`src/rtl/vga_pkg.sv`:
```
// Framebuffer geometry, pixel format and fill-engine state encoding shared by the write path.
package vga_pkg;

  localparam int unsigned H_RES    = 800;
  localparam int unsigned V_RES    = 600;
  localparam int unsigned FB_DEPTH = H_RES * V_RES;
  localparam int unsigned ADDR_W   = 19;
  localparam int unsigned DATA_W   = 8;
  localparam int unsigned COORD_W  = 12;

  localparam logic [1:0] IDLE = 2'd0;
  localparam logic [1:0] CLIP = 2'd1;
  localparam logic [1:0] RUN  = 2'd2;
  localparam logic [1:0] DONE = 2'd3;

  // Exclusive end coordinate, widened by one bit so start+len cannot wrap before clamping.
  function automatic logic [COORD_W:0] clip_end(input logic [COORD_W-1:0] start,
                                                input logic [COORD_W-1:0] len,
                                                input logic [COORD_W:0]   limit);
    logic [COORD_W:0] sum;
    sum = {1'b0, start} + {1'b0, len};
    return (sum > limit) ? limit : sum;
  endfunction

endpackage

```
`src/rtl/fb_fill_engine.sv`:
```
// Rectangle-fill walker: clips once, then emits one raster-order pixel per pix_grant.
// Holds pix_valid with a stable address until granted; busy/done are registered.
module fb_fill_engine
  import vga_pkg::*;
(
  input  logic               clk,
  input  logic               rst,
  input  logic               fill_start,
  input  logic [COORD_W-1:0] fill_x0,
  input  logic [COORD_W-1:0] fill_y0,
  input  logic [COORD_W-1:0] fill_w,
  input  logic [COORD_W-1:0] fill_h,
  input  logic [DATA_W-1:0]  fill_color,
  input  logic               pix_grant,
  output logic               pix_valid,
  output logic [ADDR_W-1:0]  pix_addr,
  output logic [DATA_W-1:0]  pix_data,
  output logic               busy,
  output logic               done
);

  logic [1:0]         state_q, state_d;
  logic [COORD_W-1:0] x0_q, y0_q, w_q, h_q, x_q, y_q;
  logic [COORD_W:0]   x1_q, y1_q;
  logic [ADDR_W-1:0]  row_base_q;
  logic [DATA_W-1:0]  color_q;
  logic               degenerate, last_x, last_y;

  assign degenerate = (w_q == '0) || (h_q == '0) ||
                      (x0_q >= COORD_W'(H_RES)) || (y0_q >= COORD_W'(V_RES));
  assign last_x     = ({1'b0, x_q} == x1_q - 13'd1);
  assign last_y     = ({1'b0, y_q} == y1_q - 13'd1);

  assign pix_valid  = (state_q == RUN);
  assign pix_addr   = row_base_q + ADDR_W'(x_q);
  assign pix_data   = color_q;

  always_comb begin
    state_d = state_q;
    case (state_q)
      IDLE:    if (fill_start) state_d = CLIP;
      CLIP:    state_d = degenerate ? DONE : RUN;
      RUN:     if (pix_grant && last_x && last_y) state_d = DONE;
      DONE:    state_d = IDLE;
      default: state_d = IDLE;
    endcase
  end

  always_ff @(posedge clk or negedge rst) begin
    if (!rst) begin
      state_q    <= IDLE;
      busy       <= 1'b0;
      done       <= 1'b0;
      x0_q       <= '0;
      y0_q       <= '0;
      w_q        <= '0;
      h_q        <= '0;
      x_q        <= '0;
      y_q        <= '0;
      x1_q       <= '0;
      y1_q       <= '0;
      row_base_q <= '0;
      color_q    <= '0;
    end else begin
      state_q <= state_d;
      busy    <= (state_d != IDLE);
      done    <= (state_d == DONE);

      if (state_q == IDLE && fill_start) begin
        x0_q    <= fill_x0;
        y0_q    <= fill_y0;
        w_q     <= fill_w;
        h_q     <= fill_h;
        color_q <= fill_color;
      end

      // The only multiply: first row base, once per fill. Later rows step by H_RES.
      if (state_q == CLIP) begin
        x1_q       <= clip_end(x0_q, w_q, 13'(H_RES));
        y1_q       <= clip_end(y0_q, h_q, 13'(V_RES));
        x_q        <= x0_q;
        y_q        <= y0_q;
        row_base_q <= ADDR_W'(y0_q) * ADDR_W'(H_RES);
      end

      if (state_q == RUN && pix_grant) begin
        if (last_x) begin
          x_q        <= x0_q;
          y_q        <= y_q + 12'd1;
          row_base_q <= row_base_q + ADDR_W'(H_RES);
        end else begin
          x_q <= x_q + 12'd1;
        end
      end
    end
  end

endmodule

```
`src/rtl/fb_write_arbiter.sv`:
```
// Owns framebuffer port A: alternating-priority arbitration between CPU beats and the fill engine.
// One registered stage to the BRAM; CPU waits on cpu_ack, fill engine stalls on pix_grant.
module fb_write_arbiter
  import vga_pkg::*;
(
  input  logic               clk,
  input  logic               rst,
  input  logic               cpu_req,
  input  logic [ADDR_W-1:0]  cpu_addr,
  input  logic [DATA_W-1:0]  cpu_data,
  output logic               cpu_ack,
  output logic               cpu_err,
  input  logic               fill_start,
  input  logic [COORD_W-1:0] fill_x0,
  input  logic [COORD_W-1:0] fill_y0,
  input  logic [COORD_W-1:0] fill_w,
  input  logic [COORD_W-1:0] fill_h,
  input  logic [DATA_W-1:0]  fill_color,
  output logic               fill_busy,
  output logic               fill_done,
  output logic               fb_ena,
  output logic               fb_wea,
  output logic [ADDR_W-1:0]  fb_addra,
  output logic [DATA_W-1:0]  fb_dina
);

  logic              pix_valid, pix_grant;
  logic [ADDR_W-1:0] pix_addr;
  logic [DATA_W-1:0] pix_data;
  logic              cpu_pend, grant_cpu, cpu_in_range;
  logic              last_grant;  // set when the CPU won the most recent conflict

  fb_fill_engine u_fill (
    .clk        (clk),
    .rst        (rst),
    .fill_start (fill_start),
    .fill_x0    (fill_x0),
    .fill_y0    (fill_y0),
    .fill_w     (fill_w),
    .fill_h     (fill_h),
    .fill_color (fill_color),
    .pix_grant  (pix_grant),
    .pix_valid  (pix_valid),
    .pix_addr   (pix_addr),
    .pix_data   (pix_data),
    .busy       (fill_busy),
    .done       (fill_done)
  );

  // cpu_req is still the just-acked beat during the ack cycle, so it is masked there.
  assign cpu_pend     = cpu_req && !cpu_ack;
  assign grant_cpu    = cpu_pend && (!pix_valid || !last_grant);
  assign pix_grant    = pix_valid && !grant_cpu;
  assign cpu_in_range = (cpu_addr < ADDR_W'(FB_DEPTH));

  always_ff @(posedge clk or negedge rst) begin
    if (!rst) begin
      fb_ena     <= 1'b0;
      fb_wea     <= 1'b0;
      fb_addra   <= '0;
      fb_dina    <= '0;
      cpu_ack    <= 1'b0;
      cpu_err    <= 1'b0;
      last_grant <= 1'b0;
    end else begin
      fb_ena  <= grant_cpu || pix_grant;
      fb_wea  <= pix_grant || (grant_cpu && cpu_in_range);
      cpu_ack <= grant_cpu;
      cpu_err <= grant_cpu && !cpu_in_range;
      if (grant_cpu) begin
        fb_addra <= cpu_addr;
        fb_dina  <= cpu_data;
      end else if (pix_grant) begin
        fb_addra <= pix_addr;
        fb_dina  <= pix_data;
      end
      if (cpu_pend && pix_valid) last_grant <= grant_cpu;
    end
  end

endmodule

```
`config.mk`:
```
export PLATFORM = asap7
export DESIGN_NAME = fb_write_arbiter
export DESIGN_NICKNAME = d
export VERILOG_FILES = /design/src/rtl/vga_pkg.sv /design/src/rtl/fb_fill_engine.sv /design/src/rtl/fb_write_arbiter.sv
export SDC_FILE = /design/constraint.sdc
export NUM_CORES = 1
export LEC_CHECK = 0
export BUFFER_PORTS_ARGS = -buffer_cell BUFx2_ASAP7_75t_R
export CAP_MARGIN = 20
export CORE_ASPECT_RATIO = 1.75
export CORE_UTILIZATION = 45
export CORNER = WC
export DETAILED_ROUTE_END_ITERATION = 8
export GPL_TIMING_DRIVEN = 0
export MAX_ROUTING_LAYER = M5
export PLACE_DENSITY = 0.65
export SETUP_SLACK_MARGIN = 20.0
export SLEW_MARGIN = 20
export SYNTH_ARGS = -nofsm -noshare
export SYNTH_HDL_FRONTEND = slang
export SYNTH_SLANG_ARGS = --single-unit
```
`constraint.sdc`:
```
# times in ps, capacitances in fF
create_clock -name clk -period 1690 [get_ports clk]
set_input_delay 253.5 -clock clk [delete_from_list [all_inputs] [get_ports clk]]
set_output_delay 253.5 -clock clk [all_outputs]
set_load 2 [all_outputs]
```
==> out/results.ini, run 1 <==
[floorplan]
ios=120
die_h_um=27.3
initial_utilization_pct=45.6
dieArea_um2=450
core_um2=362
die_w_um=16.5
row_count=93

[power]
p_leak_nw=1890
pwr_density_cell_nw_per_um2=4090
ir_worst_vdd_mv=1.26

[synth]
synth_area_leaders=DFFASRHQNx1 36%, AO21x1 8.1%, XNOR2x2 6.4%
synth_top_cell_by_area=DFFASRHQNx1
syn_area_per_cell_um2=0.135
syn_inst=1220
synth-main-ff-cell=DFFASRHQNx1
synth_top_cell_area_share_pct=35.6
async_flop_share_pct=100
synth_seq_area_share_pct=35.6
ys_types=45
ys_ff_latch=155
syn-cell-area_um2=165
yosys_warnings=1

[sta]
fin_crit_sh_pct=50.8
fin_tns_setup_ps=0
setup_violations=0
layout_setup_ws_ps=832
relSlewSlack_pct=53.4
rsz0062_at_grt=no
fmax_ghz=1.17
drv_slew=0
clock_skew_ps=8.68
fin_crit_ps=858
hold_viol=0
worst_pin_slew_ps=149

[cts]
cts-root-buf=BUFx8
cts_setup_buffers=0
htree_levels=4
cts_buffers=17
cts_buffer_depth=2
cts_hold_buf=0
ctsResizeCount=0
clk_latency_ps=115
path_clk_slew_ps=19
cts_sinks=155
cts_tree=built

[route]
post-route-drc-count=0
num_vias=11700
wl_m3_mm=2.07
drt-total-wl_mm=3.64
wire_per_inst_um=2.13
via_per_inst=6.85
wl_m2_mm=1.27
drt-initial-drc-count=296
wl_m4_um=244
ant_nets=0
drt_pass1_iterations=4

[grt]
grt_pass1_vias=11000
grt_pass1_wl_mm=5.68
grt_max_degree=57
overflow=0
grt_use_total_pct=13.1

[run_status]
status=completed

[worst_setup_path]
worstPathArrival_ps=962
cp-end-kind=register
cp-start-kind=register
worst-path-max-fanout=10
required_ps=1794
worstSetupPathType=reg -> reg

[layout]
postLayoutCellArea_um2=194
fin_util_pct=53.6
fin_nets=1611
fill_cells=2001
mostFrequentLayoutCell=BUFx2
final_cell_mix=201 x BUFx2, 155 x DFFASRHQNx1, 155 x TIEHIx1, 152 x AO21x1, 136 x INVx1
area_growth_pct=17.7
diodes=0
drive_above_1_share_pct=36.5
regArea_um2=58.8
multiInputGateArea_um2=92.7

[place]
routabilityCongestion=0.602
io_buffers=119
dp_worst_setup_slack_ps=839
dp_hpwl_mm=2.96
post_dp_cell_area_um2=187

[flow_run]
drv_cap=0

[worst_hold_path]
hold_class=reg -> reg

stage by stage:
| step | cells | hold slack [ps] | total power, mW |
|---|---|---|---|
| CTS | 1712 | 91.6 | 0.797 |
| global placement | 1679 | 90.6 | 0.687 |
| detailed placement | 1681 | 91.7 | 0.693 |
| floorplan | 1374 | 87.5 | 0.621 |
| finish | 1712 | 91.1 | 0.793 |
| global route | 1712 | 95.6 | 0.825 |
path summary, 6_finish.rpt:
check / from / end / slack, ps / cells past startpoint
hold reg to reg: u_fill.y1_q[9] / u_fill.y1_q[9] / 91 / 1
setup / recovery: u_fill.y0_q[1] / u_fill.row_base_q[17] / 832 / 15
min in group asynchronous: rst / u_fill.w_q[3] / 150 / 1
hold / removal: u_fill.y1_q[9] / u_fill.y1_q[9] / 91 / 1
max in group asynchronous: rst / fb_addra[9] / 1400 / 2
setup reg to reg: u_fill.y0_q[1] / u_fill.row_base_q[17] / 832 / 15
power breakdown:
group / total, mW / switching, mW / internal, mW
clock network: 0.103 / 0.0373 / 0.0659
logic: 0.516 / 0.242 / 0.273
registers: 0.174 / 0.0352 / 0.138
total: 0.793 / 0.314 / 0.477
critical path, cell delays in order (launching register included):
cell and delay [ps]:
DFFASRHQNx1 105, BUFx3 56, INVx1 69, AND2x2 53, XNOR2x2 58, XNOR2x2 46
FAx1 57, INVx1 23, OA31x2 47, OA31x2 43, OA211x2 55, OA211x2 50
OR4x1 63, XNOR2x1 37, OA211x2 52, BUFx6f 27
cell type report:
| cell class | instances | share of cell area [%] |
|---|---|---|
| Tie cell | 155 | 3.49 |
| Sequential cell | 155 | 30.3 |
| Clock buffer | 25 | 3.39 |
| Inverter | 138 | 3.17 |
| Timing Repair Buffer | 121 | 4.97 |
| Buffer | 93 | 3.76 |
| Multi-Input combinational cell | 833 | 47.8 |
| Clock inverter | 6 | 0.413 |
| Tap cell | 186 | 2.79 |
cell families (layout without fill, tap and decap cells):
| logic type | count (synthesis) | in the layout | share of synthesized area, % |
|---|---|---|---|
| DFF | 155 | 155 | 35.6 |
| buffers and inverters | 231 | 383 | 8.16 |
| adders and majority gates | 34 | 34 | 3.15 |
| AOI/OAI and AO/OA | 346 | 346 | 23.4 |
| xor gates and xnor gates | 106 | 106 | 10.3 |
| other | 1 | 155 | 0.0265 |
| and+or+nand+nor | 347 | 347 | 19.3 |
synthesized netlist by cell type (9+ instances only):
cell type and count:
NAND2x1 46, AND2x2 42, AO221x1 16, OAI21x1 12, NOR2x1 81, INVx1 136, XOR2x2 37, OR2x2 48
OR3x1 50, AO32x1 21, AND5x1 9, OA22x2 14, OA211x2 26, AOI21x1 9, OA21x2 42, MAJx2 24
AO21x1 152, OAI22x1 13, AOI22x1 17, AND4x1 16, AND3x1 32, DFFASRHQNx1 155, OR4x1 10, BUFx2 81
XNOR2x2 66, FAx1 10
layer usage:
metal / GRT usage (%) / vias to the layer above / part of all wire, %
M1: - / 4587 / -
M2: 20.4 / 6628 / 35
M3: 23.9 / 463 / 57
M4: 1.94 / 42 / 6.7
M5: 2.04 / 0 / 1.5
M6: - / 0 / 0
M7: - / - / 0
state kept, by name (all words and copies together), names as in the netlist:
register and cells:
u_fill.x_q 12, cpu_err 1, u_fill.w_q 12, u_fill.y_q 12, u_fill.state_q 2, cpu_ack 1
u_fill.row_base_q 19, fb_wea 1, u_fill.y0_q 12, u_fill.x0_q 12, u_fill.x1_q 10, u_fill.h_q 12
u_fill.busy 1, fb_dina 8, fb_ena 1, u_fill.y1_q 10, u_fill.done 1, u_fill.pix_data 8
last_grant 1, fb_addra 19
Note: power is estimated with default switching activity, not from simulation.
==> run 2, diff against run 1 <==
--- a/config.mk
+++ b/config.mk
@@ -5,6 +5,7 @@
 export SDC_FILE = /design/constraint.sdc
 export NUM_CORES = 1
 export LEC_CHECK = 0
+export ABC_AREA = 1
 export BUFFER_PORTS_ARGS = -buffer_cell BUFx2_ASAP7_75t_R
 export CAP_MARGIN = 20
 export CORE_ASPECT_RATIO = 1.75
@@ -13,7 +14,7 @@
 export DETAILED_ROUTE_END_ITERATION = 8
 export GPL_TIMING_DRIVEN = 0
 export MAX_ROUTING_LAYER = M5
-export PLACE_DENSITY = 0.65
+export PLACE_DENSITY = 0.67
 export SETUP_SLACK_MARGIN = 20.0
 export SLEW_MARGIN = 20
 export SYNTH_ARGS = -nofsm -noshare
==> constraint.sdc (replaced) <==
# times in ps, capacitances in fF
create_clock -name clk -period 710 [get_ports clk]
set_input_delay 106.5 -clock clk [delete_from_list [all_inputs] [get_ports clk]]
set_output_delay 106.5 -clock clk [all_outputs]
set_load 2 [all_outputs]
==> run 2 against run 1 <==
Fmax is 30% higher; clock skew is 0.50 ps higher; largest cell class unchanged; worst hold slack worse by 71 ps; combinational power grew to 2.7 times the previous value; routed wire length is 1.9% higher; total power grew to 2.6 times the previous value; synthesized cell count is 18% higher; register-to-register slack worse by 780 ps; global-route usage is 0.85 points lower.
==> out/results.ini, run 2 <==
[run_status]
status=completed

[layout]
fin_util_pct=53.0
diodes=0
fin_nets=1839
drive_above_1_share_pct=26.8
top_regs=fb_addra: 19 flops, u_fill.row_base_q: 19 flops
postLayoutCellArea_um2=212
final_cell_mix=210 x INVx1, 179 x NOR2x1, 178 x BUFx2, 155 x DFFASRHQNx1, 155 x TIEHIx1
area_growth_pct=16.9
fill_cells=2191
finalNonFillerCells=1951
mostFrequentLayoutCell=INVx1

[grt]
grt_pass1_vias=11800
overflow=0
grt_max_degree=47
grt_pass1_wl_mm=5.98
grt_use_total_pct=12.3

[sta]
rsz0062_at_grt=yes
fin_crit_sh_pct=92.9
fmax_ghz=1.52
fin_crit_ps=660
relSlewSlack_pct=54.7
drv_slew=0
clock_skew_ps=9.19
hold_viol=0
setup_violations=0
worst_pin_slew_ps=145
fin_tns_setup_ps=0

[route]
drt-total-wl_mm=3.71
ant_nets=0
post-route-drc-count=0
drt-initial-drc-count=148
num_vias=12300
wire_per_inst_um=1.90
drt_pass1_iterations=3
via_per_inst=6.28

[power]
clockPowerShare_pct=11.7
p_int_mw=1.11
seq_power_share_pct=20.7
pwr_density_cell_nw_per_um2=9780
power.switching_mw=0.967
ir_worst_vdd_mv=2.99
power.share.combinational_pct=67.6
p_leak_nw=2030
power_switching_share_pct=46.6
power_mw=2.08

[worst_setup_path]
cp-start-kind=register
path_cells=BUFx6f, NOR2x1, FAx1, INVx1, FAx1, NOR2x1, OR3x1, AND2x2, INVx1, NOR2x1, OAI21x1, NOR2x1, XOR2x2, NOR2x1, OAI22x1
worstSetupPathType=reg -> reg
worst-path-max-fanout=8
critPathSlowestCell=DFFASRHQNx1
critical-path-max-stage-delay_ps=86
required_ps=785
cp-end-kind=register
worstPathArrival_ps=734
cp_common_cell=NOR2x1

[synth]
synth_top_cell_by_area=DFFASRHQNx1
ys_types=42
yosys_warnings=1
synth.most_common_cell=INVx1
synth_area_leaders=DFFASRHQNx1 32%, NOR2x1 8.6%, XOR2x2 7.2%
synth_seq_area_share_pct=32.4
syn_area_per_cell_um2=0.126
async_flop_share_pct=100
synthTopCellsByCount=211 x INVx1, 179 x NOR2x1, 155 x DFFASRHQNx1
syn-cell-area_um2=181
synth_top_cell_area_share_pct=32.4
ys_ff_latch=155
syn_inst=1435
synth-main-ff-cell=DFFASRHQNx1

[place]
routabilityCongestion=0.612
dp.cells=1907
post_dp_cell_area_um2=204
io_buffers=119
dp_hpwl_mm=3.09

[worst_hold_path]
hold_class=in -> async

[cts]
clk_latency_ps=115
cts_tree=built
cts-root-buf=BUFx8
path_clk_slew_ps=19
cts_buffers=17
htree_levels=4
cts_sinks=155
cts_buffer_depth=2

[floorplan]
core_um2=400
die_w_um=17.2
ios=120
row_count=98
die_h_um=28.6
dieArea_um2=491
initial_utilization_pct=45.4

[flow_run]
drv_cap=0

## run 2: cell count changes after synthesis, moves of 50 or more
| cell | delta |
|---|---|
| NOR2x1 | +98 |
| NAND2x1 | +92 |
| OAI21x1 | +77 |
| INVx1 | +75 |
| AOI21x1 | +73 |
| XNOR2x2 | -54 |
| AO21x1 | -50 |
## run 2: kinds of logic after synthesis
family / synth area share [%]
fa+ha+maj: 1.70
other cells: 0.0241
buf+inv: 8.38
flops: 32.4
xor+xnor: 8.60
simple gates: 27.6
compound gates: 21.4
## run 2: area by class of cell
class / instances / area [µm²] / area share, %
multi-input cells: 996 / 108 / 50.7
flip-flops and latches: 155 / 58.8 / 27.7
repair buffers: 134 / 10.8 / 5.11
inverters: 219 / 9.75 / 4.60
tie cells: 155 / 6.78 / 3.20
clock buffers: 21 / 6.07 / 2.86
well taps: 196 / 5.72 / 2.69
plain buffers: 64 / 5.54 / 2.61
clock inverters: 11 / 1.21 / 0.570
## run 2: power by group through the flow
stage	sequential (mW)	combinational [mW]	clock, mW
floorplan	0.417	1.23	0
global placement	0.436	1.38	0
detailed placement	0.436	1.40	0
CTS	0.433	1.40	0.245
global route	0.438	1.48	0.252
finish	0.430	1.40	0.242
## run 2: path summary, 6_finish.rpt
kind                               start                 end  slack [ps]  cells after the start
max                        u_fill.x_q[0]        fb_addra[15]          50                     15
min                                  rst  u_fill.pix_data[5]          20                      2
max reg2reg                u_fill.x_q[0]        fb_addra[15]          50                     15
min reg2reg                 fb_addra[15]        fb_addra[15]          82                      1
max in group asynchronous            rst      u_fill.y0_q[9]         461                      5
min in group clk              fill_x0[7]      u_fill.x0_q[7]          21                      2
## run 2: metal layers
layer	routed length, µm	global-route usage (%)
M2	1300	18.5
M3	2190	23.1
M4	172	1.61
M5	48	1.67
M6	0	-
M7	0	-
## run 2: repair_timing
item / CTS / global route
endpoints found under the hold margin: 34 / 0
pin swaps: 1 / 4
setup endpoints to repair: 8 / 15
resized for setup: 1 / 4
hold buffers: 1 / 0
setup buffers: 2 / 9
## run 2: metrics by stage
step | worst slack, ps | hold slack, ps
floorplan | 61.2 | 78.3
global placement | 15.5 | 83.0
detailed placement | 5.21 | 83.5
CTS | 16.4 | 16.1
global route | 16.4 | 13.8
finish | 50.3 | 20.2
## run 2: critical path: cells and delay by family (launching register included)
family	cells	cell delay, ps
simple gates	7	223
buf+inv	3	92
xor+xnor	1	57
flops	1	86
compound gates	2	66
fa+ha+maj	2	93
==> run 3, diff against run 2 <==
--- a/config.mk
+++ b/config.mk
@@ -5,7 +5,6 @@
 export SDC_FILE = /design/constraint.sdc
 export NUM_CORES = 1
 export LEC_CHECK = 0
-export ABC_AREA = 1
 export BUFFER_PORTS_ARGS = -buffer_cell BUFx2_ASAP7_75t_R
 export CAP_MARGIN = 20
 export CORE_ASPECT_RATIO = 1.75
@@ -14,7 +13,7 @@
 export DETAILED_ROUTE_END_ITERATION = 8
 export GPL_TIMING_DRIVEN = 0
 export MAX_ROUTING_LAYER = M5
-export PLACE_DENSITY = 0.67
+export PLACE_DENSITY = 0.68
 export SETUP_SLACK_MARGIN = 20.0
 export SLEW_MARGIN = 20
 export SYNTH_ARGS = -nofsm -noshare
==> run 3 against run 2 <==
The flow now finishes with violations (setup timing); fmax shrank 11%; combinational power fell by 8%; clock skew rose by 0.24 ps; first-iteration DRC count up 47%; sequential cell count stayed put; routed wire length rose by 0.16%; count of clock-buffer cells in the layout is 1 higher; global-route usage up 1.1 points; design area down 6.3%; setup slack worse by 80 ps; clock power shrank 2%.
==> out/results.ini, run 3 (synthesis gave the netlist of run 1 again) <==
[sta]
setup_violations=17
rsz0062_at_grt=yes
fmax_ghz=1.35
fin_crit_ps=739
hold_viol=0
layout_setup_ws_ps=-29.4
timing.hold.ws_ps=9.71
clock_skew_ps=9.43
relSlewSlack_pct=52.6
fin_crit_sh_pct=104
drv_slew=0
worst_pin_slew_ps=152

[floorplan]
core_um2=362
die_h_um=27.3
dieArea_um2=450
row_count=93
initial_utilization_pct=45.6
die_w_um=16.5
ios=120

[worst_setup_path]
worstPathArrival_ps=817
cp-end-kind=register
required_ps=788
worst-path-max-fanout=2
cp-start-kind=register
rr_worst_depth=16
worstSetupPathType=reg -> reg

[power]
pwr_density_cell_nw_per_um2=9730
ir_worst_vdd_mv=2.96
power.switching_mw=0.770
clockPowerShare_pct=12.2
p_leak_nw=1980
p_int_mw=1.16
power.share.combinational_pct=66.6
power_switching_share_pct=39.8
seq_power_share_pct=21.2

[layout]
finalNonFillerCells=1750
diodes=0
drive_above_1_share_pct=39.0
top_regs=fb_addra: 19 flops, u_fill.row_base_q: 19 flops
area_growth_pct=20.5
fin_nets=1650
final_cell_mix=220 x BUFx2, 155 x DFFASRHQNx1, 155 x TIEHIx1, 151 x AO21x1, 132 x INVx1
mostFrequentLayoutCell=BUFx2

[place]
dp_hpwl_mm=2.93
routabilityCongestion=0.618
dp_worst_setup_slack_ps=-88.9
dp.cells=1682
io_buffers=119

[cts]
cts_sinks=155
htree_levels=4
path_clk_slew_ps=19
cts_buffer_depth=2
cts_tree=built
clk_latency_ps=116
cts-root-buf=BUFx8
cts_buffers=17

[grt]
grt_max_degree=57
grt_use_total_pct=13.4
overflow=0
grt_pass1_wl_mm=5.83
grt_pass1_vias=11400

[route]
via_per_inst=6.86
wire_per_inst_um=2.12
drt-total-wl_mm=3.72
drt_pass1_iterations=4
post-route-drc-count=0
num_vias=12000
drt-initial-drc-count=217
ant_nets=0

[run_status]
violations=setup timing
status=complete, but fails checks

[flow_run]
drv_cap=0

[worst_hold_path]
hold_class=in -> async

-- run 3: changes by cell type in the layout (fill, tap and decap cells not counted), moves of 54 or more --
cell / delta
NOR2x1: -99
XNOR2x2: +54
OAI21x1: -77
NAND2x1: -93
AOI21x1: -73
INVx1: -78
-- run 3: stage by stage --
step / util (%) / TNS, ps / instance area (µm²) / power [mW]
floorplan: - / -79.2 / 173 / 1.49
global placement: 51.6 / -776 / 187 / 1.65
detailed placement: 51.9 / -829 / 188 / 1.66
CTS: 54.5 / -241 / 197 / 1.92
global route: 54.9 / -478 / 199 / 2.01
finish: 54.9 / -162 / 199 / 1.94
-- run 3: worst paths after layout --
check / start / endpoint / slack, ps
setup reg to reg: u_fill.x_q[0] / fb_addra[11] / -29
hold reg to reg: u_fill.x1_q[7] / u_fill.x1_q[7] / 91
min in group clk: fill_h[9] / u_fill.h_q[9] / 21
setup / recovery: u_fill.x_q[0] / fb_addra[11] / -29
hold / removal: rst / u_fill.w_q[0] / 10
max in group asynchronous: rst / fb_addra[9] / 527
-- run 3: cell type report --
class / instances / area, µm²
clock buffers: 22 / 6.14
well taps: 186 / 5.42
multi-input cells: 833 / 93.5
flip-flops and latches: 155 / 58.8
fillers: 1937 / 163
inverters: 138 / 6.27
plain buffers: 84 / 6.90
tie cells: 155 / 6.78
repair buffers: 169 / 14.1
clock inverters: 8 / 0.919
-- run 3: layer usage --
layer,up-vias,routed length (µm),track usage (%)
M3,537,2110,24.4
M6,0,0,-
M4,47,271,1.87
M2,6767,1270,20.8
M5,0,61,2.15
M1,4656,-,-
M7,-,0,-
-- run 3: power by group through the flow --
stage	Sequential, mW	Combinational [mW]	Clock (mW)
6_report	0.410	1.29	0.236
5_1_grt	0.417	1.35	0.245
4_1_cts	0.411	1.27	0.238
3_5_place_dp	0.417	1.24	0
3_3_place_gp	0.417	1.23	0
2_1_floorplan	0.403	1.09	0
-- run 3: timing repair --
| action | 4_1_cts | 5_1_grt |
|---|---|---|
| gates resized for setup | 19 | 12 |
| setup endpoints to repair | 41 | 43 |
| hold buffers | 1 | 0 |
| cloned | 0 | 0 |
| hold endpoints to repair | 5 | 0 |
| setup buffers | 29 | 18 |
| pin swaps | 40 | 30 |
-- run 3: worst max-delay path, cell delays in order (launching register included) --
cell	delay, ps
DFFASRHQNx1	91
BUFx6f	36
NOR2x2	17
FAx1	35
INVx1	31
FAx1	49
MAJx2	65
OA221x2	48
OA22x2	42
OA21x2	38
MAJx2	46
BUFx3	31
BUFx6f	25
MAJx2	43
OR3x1	45
AO32x1	45
INVx1	14
